**config.mk**
```make
export PLATFORM = asap7
export DESIGN_NAME = btn_event_detect
export DESIGN_NICKNAME = d
export VERILOG_FILES = /design/src/rtl/btn_event_detect.sv
export SDC_FILE = /design/constraint.sdc
export NUM_CORES = 1
export LEC_CHECK = 0
export BUFFER_PORTS_ARGS = -buffer_cell BUFx2_ASAP7_75t_R
export CAP_MARGIN = 10
export CORE_ASPECT_RATIO = 1.4
export CORE_UTILIZATION = 45
export CORNER = BC
export DETAILED_ROUTE_END_ITERATION = 16
export GPL_TIMING_DRIVEN = 0
export PLACE_DENSITY = 0.68
export SYNTH_ARGS = -nofsm -noshare
export SYNTH_HDL_FRONTEND = slang
export SYNTH_SLANG_ARGS = --single-unit
```
**constraint.sdc**
```tcl
# times in ps, capacitances in fF
create_clock -name clk -period 627 [get_ports clk]
set_clock_uncertainty 5 [all_clocks]
set_input_delay 62.7 -clock clk [delete_from_list [all_inputs] [get_ports clk]]
set_output_delay 62.7 -clock clk [all_outputs]
set_load 0.5 [all_outputs]
```
**src/rtl/btn_event_detect.sv**
```systemverilog
// Turns the debounced button level into one-cycle press/release/short/long/repeat events.
// Optional auto-repeat while in long-hold is built when BTN_AUTO_REPEAT_EN is defined.
module btn_event_detect #(
    parameter int unsigned LONG_CYC   = 100_000_000,
    parameter int unsigned REPEAT_CYC = 20_000_000,
    parameter int unsigned CNT_W      = 27
) (
    input  logic       clk,
    input  logic       rst_n,
    input  logic       btn_in,
    input  logic       enable,
    output logic       press_pulse,
    output logic       release_pulse,
    output logic       short_press,
    output logic       long_press,
    output logic       repeat_pulse,
    output logic       held,
    output logic [7:0] event_cnt
);

    localparam int unsigned EVT_W = 8;

    // Reject configurations where the thresholds cannot be reached by the counters.
    if (LONG_CYC < 2 || REPEAT_CYC < 1 || (64'(LONG_CYC) >> CNT_W) != 64'd0
        || (64'(REPEAT_CYC) >> CNT_W) != 64'd0) begin : g_cfg_err
        $error("btn_event_detect: illegal LONG_CYC/REPEAT_CYC/CNT_W combination");
    end

    typedef enum logic [1:0] {
        ST_IDLE      = 2'd0,
        ST_PRESSED   = 2'd1,
        ST_LONG_HELD = 2'd2
    } state_e;

    state_e             state_q, state_d;
    logic               btn_prev_q;
    logic [CNT_W-1:0]   hold_cnt_q, hold_cnt_d;
    logic [EVT_W-1:0]   event_cnt_q, event_cnt_d;
    logic               press_q, press_d;
    logic               release_q, release_d;
    logic               short_q, short_d;
    logic               long_q, long_d;
    logic               held_q, held_d;
`ifdef BTN_AUTO_REPEAT_EN
    logic [CNT_W-1:0]   rep_cnt_q, rep_cnt_d, rep_cnt_nxt;
    logic               repeat_q, repeat_d;
`endif

    // Next-state and event decode; release always takes priority over hold thresholds.
    always_comb begin
        state_d     = state_q;
        hold_cnt_d  = hold_cnt_q;
        event_cnt_d = event_cnt_q;
        press_d     = 1'b0;
        release_d   = 1'b0;
        short_d     = 1'b0;
        long_d      = 1'b0;
`ifdef BTN_AUTO_REPEAT_EN
        rep_cnt_d   = rep_cnt_q;
        repeat_d    = 1'b0;
        rep_cnt_nxt = (rep_cnt_q == CNT_W'(REPEAT_CYC)) ? CNT_W'(1) : rep_cnt_q + CNT_W'(1);
`endif

        if (!enable) begin
            state_d    = ST_IDLE;
            hold_cnt_d = '0;
`ifdef BTN_AUTO_REPEAT_EN
            rep_cnt_d  = '0;
`endif
        end else begin
            case (state_q)
                ST_IDLE: begin
                    if (btn_in && !btn_prev_q) begin
                        press_d    = 1'b1;
                        hold_cnt_d = CNT_W'(1);
                        state_d    = ST_PRESSED;
                    end
                end
                ST_PRESSED: begin
                    if (!btn_in) begin
                        release_d   = 1'b1;
                        short_d     = 1'b1;
                        event_cnt_d = event_cnt_q + EVT_W'(1);
                        hold_cnt_d  = '0;
                        state_d     = ST_IDLE;
                    end else if (hold_cnt_q == CNT_W'(LONG_CYC)) begin
                        long_d      = 1'b1;
                        event_cnt_d = event_cnt_q + EVT_W'(1);
`ifdef BTN_AUTO_REPEAT_EN
                        rep_cnt_d   = '0;
`endif
                        state_d     = ST_LONG_HELD;
                    end else begin
                        hold_cnt_d = hold_cnt_q + CNT_W'(1);
                    end
                end
                ST_LONG_HELD: begin
                    if (!btn_in) begin
                        release_d  = 1'b1;
                        hold_cnt_d = '0;
`ifdef BTN_AUTO_REPEAT_EN
                        rep_cnt_d  = '0;
`endif
                        state_d    = ST_IDLE;
                    end else begin
`ifdef BTN_AUTO_REPEAT_EN
                        rep_cnt_d = rep_cnt_nxt;
                        repeat_d  = (rep_cnt_nxt == CNT_W'(REPEAT_CYC));
`endif
                    end
                end
                default: begin
                    state_d    = ST_IDLE;
                    hold_cnt_d = '0;
                end
            endcase
        end

        held_d = (state_d != ST_IDLE);
    end

    // State and output registers; btn_prev tracks the input even while disabled.
    always_ff @(posedge clk or negedge rst_n) begin
        if (!rst_n) begin
            state_q     <= ST_IDLE;
            btn_prev_q  <= 1'b0;
            hold_cnt_q  <= '0;
            event_cnt_q <= '0;
            press_q     <= 1'b0;
            release_q   <= 1'b0;
            short_q     <= 1'b0;
            long_q      <= 1'b0;
            held_q      <= 1'b0;
`ifdef BTN_AUTO_REPEAT_EN
            rep_cnt_q   <= '0;
            repeat_q    <= 1'b0;
`endif
        end else begin
            state_q     <= state_d;
            btn_prev_q  <= btn_in;
            hold_cnt_q  <= hold_cnt_d;
            event_cnt_q <= event_cnt_d;
            press_q     <= press_d;
            release_q   <= release_d;
            short_q     <= short_d;
            long_q      <= long_d;
            held_q      <= held_d;
`ifdef BTN_AUTO_REPEAT_EN
            rep_cnt_q   <= rep_cnt_d;
            repeat_q    <= repeat_d;
`endif
        end
    end

    assign press_pulse   = press_q;
    assign release_pulse = release_q;
    assign short_press   = short_q;
    assign long_press    = long_q;
    assign held          = held_q;
    assign event_cnt     = event_cnt_q;
`ifdef BTN_AUTO_REPEAT_EN
    assign repeat_pulse  = repeat_q;
`else
    assign repeat_pulse  = 1'b0;
`endif

endmodule
```
==> results of run 1 <==
[cell families after synthesis]
logic type / count (synthesis) / share of synthesized area
buffers and inverters: 40 / 0.0656
xor gates and xnor gates: 8 / 0.0385
and+or+nand+nor: 75 / 0.213
DFF: 43 / 0.489
AOI/OAI and AO/OA: 57 / 0.192
other: 2 / 0.00262
[per-stage QoR]
stage	utilization	hold WS, ps
2_1_floorplan	-	31.9
3_3_place_gp	0.532	33.0
3_5_place_dp	0.532	33.4
4_1_cts	0.542	16.2
5_1_grt	0.542	13.9
6_report	0.542	16.9
[how the worst max path moves through the flow]
stage                   from        endpoint  slack, ps
5_1_grt        hold_cnt_q[5]  hold_cnt_q[14]        332
2_1_floorplan  hold_cnt_q[0]  hold_cnt_q[26]        367
3_3_place_gp   hold_cnt_q[5]   hold_cnt_q[8]        346
4_1_cts        hold_cnt_q[5]  hold_cnt_q[16]        340
6_report       hold_cnt_q[5]  hold_cnt_q[16]        338
3_5_place_dp   hold_cnt_q[5]  hold_cnt_q[22]        346
[cell usage after synthesis]
| cell | instances | area share |
|---|---|---|
| AOI21x1 | 17 | 0.059 |
| BUFx2 | 7 | 0.015 |
| OA21x2 | 8 | 0.024 |
| AND5x1 | 2 | 0.0070 |
| OAI21x1 | 18 | 0.063 |
| OR4x1 | 12 | 0.037 |
| INVx1 | 29 | 0.038 |
| TIELOx1 | 1 | 0.0013 |
| AND4x1 | 9 | 0.028 |
| BUFx6f | 1 | 0.0044 |
| OR5x1 | 3 | 0.010 |
| NOR3x1 | 1 | 0.0048 |
| OR2x2 | 8 | 0.021 |
| XOR2x2 | 1 | 0.0048 |
| XNOR2x2 | 7 | 0.034 |
| NOR2x1 | 4 | 0.010 |
| BUFx3 | 3 | 0.0079 |
| DFFASRHQNx1 | 43 | 0.49 |
| NAND2x1 | 4 | 0.010 |
| AND3x1 | 7 | 0.018 |
| AND2x2 | 4 | 0.010 |
| OA211x2 | 4 | 0.014 |
| AO21x1 | 9 | 0.024 |
| OR3x1 | 20 | 0.052 |
| OR3x2 | 1 | 0.0031 |
| TIEHIx1 | 1 | 0.0013 |
| AO211x2 | 1 | 0.0070 |
[sequential cells by signal, summed over array words and instances (netlist names)]
register and flops:
release_pulse 1, event_cnt 8, held 1, hold_cnt_q 27
btn_prev_q 1, press_pulse 1, short_press 1, long_press 1
state_q 2
[per-layer routing]
layer | up-vias | track usage
M7 | - | 0
M6 | 0 | 0
M5 | 0 | 0.0293
M4 | 27 | 0.0176
M3 | 101 | 0.143
M2 | 1307 | 0.129
M1 | 864 | -
[layout make-up]
type | instances | area share
Clock buffer | 7 | 0.0171
Buffer | 11 | 0.0234
Multi-Input combinational cell | 140 | 0.377
Inverter | 29 | 0.0324
Sequential cell | 43 | 0.416
Tie cell | 44 | 0.0491
Timing Repair Buffer | 15 | 0.0279
Tap cell | 74 | 0.0551
Clock inverter | 1 | 0.00223
[where the power goes]
part	internal, mW	switching [mW]	total (mW)
clock network	0.0246	0.0341	0.0588
registers	0.0710	0.00923	0.0803
logic	0.0184	0.0197	0.0381
total	0.114	0.0630	0.177
==> impl_results.md, run 1 <==
* Seq/Total Area, Yosys at 0.489
* Nets@finish at a little under 300
* Finished Layout Cells at between 300 and 400
* DP HPWL at 422 um
* Syn. warnings at 1
* Initial Util at 0.461
* Placed insts at approximately 360
* Placement Setup Slack at 346 ps
* CP max stage cell: DFFASRHQNx1
* Top Layer Used: M5
* # DRC at 0
* PnR Total Power at 0.177 mW
* Via count at approximately 2.3k
* Drt total wl at 582 um
* Vias in the first global route at 2154
* Power Density at 4520 mW/mm^2
* Static leakage at 17.5 nW
* Final hold violation count at 0
* Wire length on M4 at 33 um
* Max Slew Vio Count at 0
* Maxcap violations at 0
* Final period utilization at 0.460
* Critical-path maximum fanout at 10
* Antenna-violating nets left at 0
* I/O Buffers at 15
* CTS root buf: BUFx2
* Max clock buf depth at 2
* Gr usage total at 0.0654
* Outcome: complete, no violations
* CTS tree: done
* Mapped cell area at 33.3 um^2
* Synth unique cells at 27
* Most frequent cells in the layout: DFFASRHQNx1, TIEHIx1, INVx1
* Worst Hold End: btn_prev_q
* Worst skew pair latency at around 42 ps
* I/O pins at 18
* M2 Wirelength at ~210 um
* Required time worst endpoint at roughly 650 ps
* DR WL/cell at 1.60 um
* Area grow syn2layout at 17.5%
* CP Class: reg -> reg
* Worst-path cell chain: AND4x1 -> AND5x1 -> AND4x1 -> AO211x2 -> BUFx3 -> BUFx3 -> AOI21x1 -> AOI21x1
* Die Height at 12.2 um
* Worst VDD drop at 887 uV
* N_diodes at 0
* CTS clk-pin slew, worst paths at 30 ps
* Share of cells above drive strength 1 at 0.234
* Slowest stage delay, CP at between 60 and 70 ps
* Post-route cell area at 39.2 um^2
* Clock sink count at 43
* Yosys reg bits at 43
* Worst Tran Pin Value at 141 ps
* Chip width at 9.28 um
* RSZ-0062 raised after global routing: false
* Post-cts resize count at 0
* RD Place Congestion at 0.531
* Crit Reg-Reg Endpoint: hold_cnt_q[16]
* WHS Path Cells at 1
* Global-route wire length before repair at about 950 um
* Mapped Cells at 225
* Syn_area_per_cell at 0.148 um^2
* Worst path bufs/invs at 2
* CTS Hold Bufs at 0
* Fillers at 410
* Hold Path Class: in -> reg
* Critical R2R Launch: hold_cnt_q[5]
* Post-CTS setup buffers at 0
* Total gr overflow at 0
* Number of stages on the worst setup path at 8
* Routed M3 length at 316 um
* Min-delay src: btn_in
* Pin count of the biggest net entering global routing at 44
* Crit path DAT at 310 ps
* Drt via density at approximately 6.3
* Fmax at 3.46 GHz
* CP startpoint kind: flop
* DR pass1 iterations at 4
* Critical path's top delay family: simple AND/OR/NAND/NOR gates
* Final min period at 289 ps
* Core Rows at 37
* Worst R2R Path Depth at 8
* Sequential cell area at 16.3 um^2
* Starting DRC count in detailed routing at 38
* H-tree Lvls at 2
* Full die area at 113 um^2
* Setup violations, final at 0
* Setup WS post-layout at 338 ps
* Core ar. at 72.3 um^2
* Endpoint type of the worst setup path: flop
* DP Area at between 30 and 40 um^2
* Slew headroom at 0.560
* Sum of negative setup slack at 0 ps
* CTS buffer count at 5
* Multi-input gate area at 14.8 um^2
* Reg-to-reg setup timing slack at 338 ps
No activity file was read; power rests on OpenSTA's default activity.
==> run 2: changes to the inputs <==
==> constraint.sdc (replaced) <==
# times in ps, capacitances in fF
create_clock -name clk -period 300 [get_ports clk]
set_clock_uncertainty 5 [all_clocks]
set_input_delay 30 -clock clk [delete_from_list [all_inputs] [get_ports clk]]
set_output_delay 30 -clock clk [all_outputs]
set_load 0.5 [all_outputs]
==> run 2 against run 1 <==
  * Clock power up 110%
  * Design area is 0.56% higher
  * Combinational power grew 110%
  * Worst setup slack got worse by 330 ps
  * Sequential cell count unchanged
  * Global-route usage hardly changed
  * Via count is 1.4% higher
  * Non-clock buffer count up 3
  * Register-to-register slack got worse by 330 ps
  * Routed wire length is 0.34% higher
==> impl_results.md, run 2 (synthesis results as in run 1) <==
* Outcome: complete, no violations
* Crit Reg-Reg Endpoint: hold_cnt_q[16]
* Nets@finish at 296
* DP HPWL at 422 um
* Static leakage at around 18 nW
* H-tree Lvls at 2
* Final hold violation count at 0
* Worst Tran Pin Value at between 100 and 150 ps
* CP max stage cell: DFFASRHQNx1
* Endpoint type of the worst setup path: flop
* Fillers at 408
* Full die area at 113 um^2
* CTS buffer count at 5
* Util after Layout at 0.545
* Minimum hold slack at 5.55 ps
* DR WL/cell at approximately 1.6 um
* Clock sink count at 43
* Final min period at roughly 290 ps
* Reg-to-reg setup timing slack at 11 ps
* Required time worst endpoint at approximately 320 ps
* Max clock buf depth at 2
* Drt via density at 6.35
* Sum of negative setup slack at 0 ps
* Via count at 2332
* CP Class: reg -> reg
* I/O pins at 18
* CTS root buf: BUFx2
* Sequential cell area at around 16 um^2
* Worst VDD drop at approximately 1900 uV
* Power Density at 9420 mW/mm^2
* Setup violations, final at 0
* Chip width at 9.28 um
* Worst-path cell chain: AND4x1 -> AND5x1 -> AND4x1 -> AO211x2 -> BUFx3 -> BUFx3 -> AOI21x1 -> AOI21x1
* Initial Util at 0.461
* CTS clk-pin slew, worst paths at 30 ps
* Vias in the first global route at 2165
* Drt total wl at 584 um
* N_diodes at 0
* Placement Setup Slack at 18.7 ps
* Slew headroom at 0.561
* Worst R2R Path Depth at 8
* Share of cells above drive strength 1 at 0.242
* Critical-path maximum fanout at 10
* Global-route wire length before repair at 958 um
* Gr usage total at 0.0657
* Core ar. at about 72 um^2
* Hold Path Class: in -> async
* RD Place Congestion at 0.531
* DR pass1 iterations at 4
* CTS tree: done
* Core Rows at 37
* CP startpoint kind: flop
* Largest register FFs at 27
* Crit path DAT at 310 ps
* Final period utilization at 0.962
* Setup WS post-layout at approximately 11 ps
* Die Height at 12.2 um
* # DRC at 0
* PnR Total Power at 0.371 mW
* Area grow syn2layout at 18.2%
* Worst skew pair latency at between 40 and 50 ps
* Post-cts resize count at 0
* Starting DRC count in detailed routing at 51
* Antenna-violating nets left at 0
* Post-CTS setup buffers at 0
* Multi-input gate area at 14.8 um^2
* RSZ-0062 raised after global routing: false
* Total gr overflow at 0
* Critical R2R Launch: hold_cnt_q[5]
* Largest reg by FF count: hold_cnt_q
* Slowest stage delay, CP at 63 ps
* Most frequent cells in the layout: DFFASRHQNx1, TIEHIx1, BUFx2
* I/O Buffers at 15
* Fmax at 3.47 GHz
* Pin count of the biggest net entering global routing at 44
* Maxcap violations at 0
* Max Slew Vio Count at 0
-- run 2: layout make-up --
type	count	share of cell area
Tie cell	44	0.0488
Sequential cell	43	0.414
Timing Repair Buffer	18	0.0333
Multi-Input combinational cell	140	0.375
Clock inverter	1	0.00222
Clock buffer	7	0.0170
Inverter	29	0.0322
Tap cell	74	0.0548
Buffer	11	0.0233
-- run 2: power by group --
part	switching (mW)	internal (mW)
registers	0.0193	0.148
clock network	0.0714	0.0515
logic	0.0413	0.0391
total	0.132	0.239
-- run 2: worst max-delay path: cells and delay by family (launching register included) --
family / cells / cell delay (ps)
buffers and inverters: 2 / 49
AO/OA/AOI/OAI: 3 / 55
flip-flops: 1 / 63
AND/OR/NAND/NOR: 3 / 95
-- run 2: worst max path at each step --
stage / from / to / slack (ps) / cells after the start
2_1_floorplan: hold_cnt_q[0] / hold_cnt_q[26] / 40 / 7
3_3_place_gp: hold_cnt_q[5] / hold_cnt_q[8] / 19 / 7
3_5_place_dp: hold_cnt_q[5] / hold_cnt_q[22] / 19 / 7
4_1_cts: hold_cnt_q[5] / hold_cnt_q[16] / 13 / 8
5_1_grt: hold_cnt_q[5] / hold_cnt_q[14] / 5 / 8
6_report: hold_cnt_q[5] / hold_cnt_q[16] / 11 / 8
-- run 2: stage by stage --
stage | area, um^2 | std cells
after floorplan | 35.2 | 267
after global placement | 38.4 | 356
after detailed placement | 38.4 | 356
after CTS | 39.4 | 367
after global routing | 39.4 | 367
final | 39.4 | 367
-- run 2: repair_timing --
| item | CTS | global route |
|---|---|---|
| endpoints found under the setup margin | 0 | 0 |
| hold endpoints to repair | 2 | 0 |
| hold buffers | 3 | 0 |
-- run 2: routing by layer --
metal / up-vias / share of wire / track usage / wire length (um)
M1: 870 / - / - / -
M2: 1314 / 0.35 / 0.129 / 204
M6: 0 / 0 / 0 / 0
M4: 27 / 0.062 / 0.0176 / 36
M3: 121 / 0.55 / 0.144 / 319
M7: - / 0 / 0 / 0
M5: 0 / 0.041 / 0.0293 / 24
==> run 3: changes to the inputs <==
--- a/config.mk
+++ b/config.mk
@@ -10,9 +10,10 @@
 export CORE_ASPECT_RATIO = 1.4
 export CORE_UTILIZATION = 45
 export CORNER = BC
+export CTS_CLUSTER_DIAMETER = 20
 export DETAILED_ROUTE_END_ITERATION = 16
 export GPL_TIMING_DRIVEN = 0
-export PLACE_DENSITY = 0.68
+export PLACE_DENSITY = 0.69
 export SYNTH_ARGS = -nofsm -noshare
 export SYNTH_HDL_FRONTEND = slang
 export SYNTH_SLANG_ARGS = --single-unit
==> constraint.sdc (replaced) <==
# times in ps, capacitances in fF
create_clock -name clk -period 281 [get_ports clk]
set_clock_uncertainty 5 [all_clocks]
set_input_delay 28.1 -clock clk [delete_from_list [all_inputs] [get_ports clk]]
set_output_delay 28.1 -clock clk [all_outputs]
set_load 0.5 [all_outputs]
==> run 3 against run 2 <==
  * Routed wire length grew 2.6%
  * Total power fell by 0.95%
  * Non-clock buffer count rose by 6
  * Global-route usage up 0.12 points
  * Clock-buffer cell count fell by 1
  * Final cell count increased by 1.4%
  * Design area up 0.70%
  * Worst setup slack lost 5.1 ps
  * Worst hold slack worse by 3.2 ps
  * Combinational power up 6.5%
==> impl_results.md, run 3 (synthesis results as in run 1) <==
* Outcome: complete, no violations
* Critical R2R Launch: hold_cnt_q[0]
* N_diodes at 0
* Crit Reg-Reg Endpoint: hold_cnt_q[7]
* Final hold violation count at 0
* Drt via density at between 6 and 7
* Worst R2R Path Depth at 8
* Util after Layout at 0.549
* Placed insts at ~360
* Reg-to-reg setup timing slack at approximately 6.4 ps
* Total gr overflow at 0
* Area grow syn2layout at 19.0%
* DP Area at 38.4 um^2
* Drt total wl at between 500 and 600 um
* Finished Layout Cells at 372
* CP Class: reg -> reg
* Endpoint type of the worst setup path: flop
* Starting DRC count in detailed routing at 40
* RD Place Congestion at 0.535
* CTS root buf: BUFx2
* Largest reg by FF count: hold_cnt_q
* I/O Buffers at 15
* Minimum hold slack at approximately 2.3 ps
* CP startpoint kind: flop
* Via count at 2290
* Global-route wire length before repair at 966 um
* Gr usage total at 0.0669
* RSZ-0062 raised after global routing: false
* Power Density at 9260 mW/mm^2
* Antenna-violating nets left at 0
* Final min period at 275 ps
* I/O pins at 18
* Final period utilization at 0.977
* Post-route cell area at 39.7 um^2
* DP HPWL at 415 um
* CTS clk-pin slew, worst paths at 28 ps
* DR WL/cell at 1.61 um
* Worst VDD drop at 2430 uV
* # DRC at 0
* Setup WS post-layout at 6.36 ps
* Pin count of the biggest net entering global routing at 44
* DR pass1 iterations at 3
* Vias in the first global route at approximately 2.1k
* Hold Path Class: in -> async
* Required time worst endpoint at ~300 ps
* Most frequent cells in the layout: DFFASRHQNx1, TIEHIx1, BUFx2
* Worst Tran Pin Value at 146 ps
* Crit path DAT at 298 ps
* Share of cells above drive strength 1 at 0.255
* Max Slew Vio Count at 0
* Core Rows at 37
* Largest register FFs at 27
* Setup violations, final at 0
* CTS tree: done
* Maxcap violations at 0
* Static leakage at 18.4 nW
* Critical-path maximum fanout at 10
* Slew headroom at 0.544
* Core ar. at 72.3 um^2
* Worst skew pair latency at ~41 ps
* Max clock buf depth at 2
* H-tree Lvls at 2
* Clock sink count at 43
* Initial Util at 0.461
* Die Height at roughly 12 um
* Full die area at 113 um^2
* Chip width at 9.28 um
* CTS buffer count at 5
* Nets@finish at around 300
* Placement Setup Slack at -2.08 ps
* Fmax at 3.64 GHz
## run 3: cell types whose count changed in the layout (fill, tap and decap cells not counted)
cell / delta
INVx3: +1
BUFx12: -1
INVx4: -1
BUFx3: +6
## run 3: where the power goes
group	total [mW]	switching [mW]	leakage (nW)	internal, mW
Clock	0.103	0.0722	0.310	0.0307
Combinational	0.0857	0.0440	13.7	0.0417
Sequential	0.179	0.0206	4.39	0.158
## run 3: worst max path at each step
stage	start	endpoint	slack, ps	cells past startpoint
6_report	hold_cnt_q[0]	hold_cnt_q[7]	6	8
5_1_grt	hold_cnt_q[0]	hold_cnt_q[14]	0.1	9
4_1_cts	hold_cnt_q[6]	hold_cnt_q[16]	0.8	8
3_5_place_dp	hold_cnt_q[5]	hold_cnt_q[7]	-2	7
3_3_place_gp	hold_cnt_q[5]	hold_cnt_q[8]	-0.9	7
2_1_floorplan	hold_cnt_q[0]	hold_cnt_q[26]	21	7
## run 3: layout make-up
type	count	area, um^2
Timing Repair Buffer	24	1.84
Inverter	29	1.27
Buffer	11	0.919
Clock inverter	1	0.0729
Fill cell	432	32.6
Multi-Input combinational cell	140	14.8
Sequential cell	43	16.3
Clock buffer	6	0.437
Tap cell	74	2.16
Tie cell	44	1.92
## run 3: through the flow
| stage | total power [mW] | TNS [ps] |
|---|---|---|
| CTS | 0.372 | 0 |
| global placement | 0.268 | -2.23 |
| detailed placement | 0.269 | -5.53 |
| floorplan | 0.245 | 0 |
| global route | 0.385 | 0 |
| finish | 0.368 | 0 |
## run 3: timing repair
action                                 4_1_cts  5_1_grt
setup buffers                                2        4
setup endpoints to repair                    8        8
resized for setup                            0        0
pin swaps                                    0        2
endpoints found under the hold margin        2        0
hold buffers                                 3        0
## run 3: metal layers
layer  global-route usage  wire length, um
M7                      0                0
M6                      0                0
M5                 0.0267               23
M4                 0.0201               41
M3                  0.146              322
M2                  0.133              211
## run 3: worst max-delay path, stage by stage (launching register included)
cell and delay, ps:
DFFASRHQNx1 46, BUFx6f 17, AND4x1 23, AND4x1 23
AND4x1 35, AO211x2 32, BUFx3 24, BUFx3 27
OA211x2 25
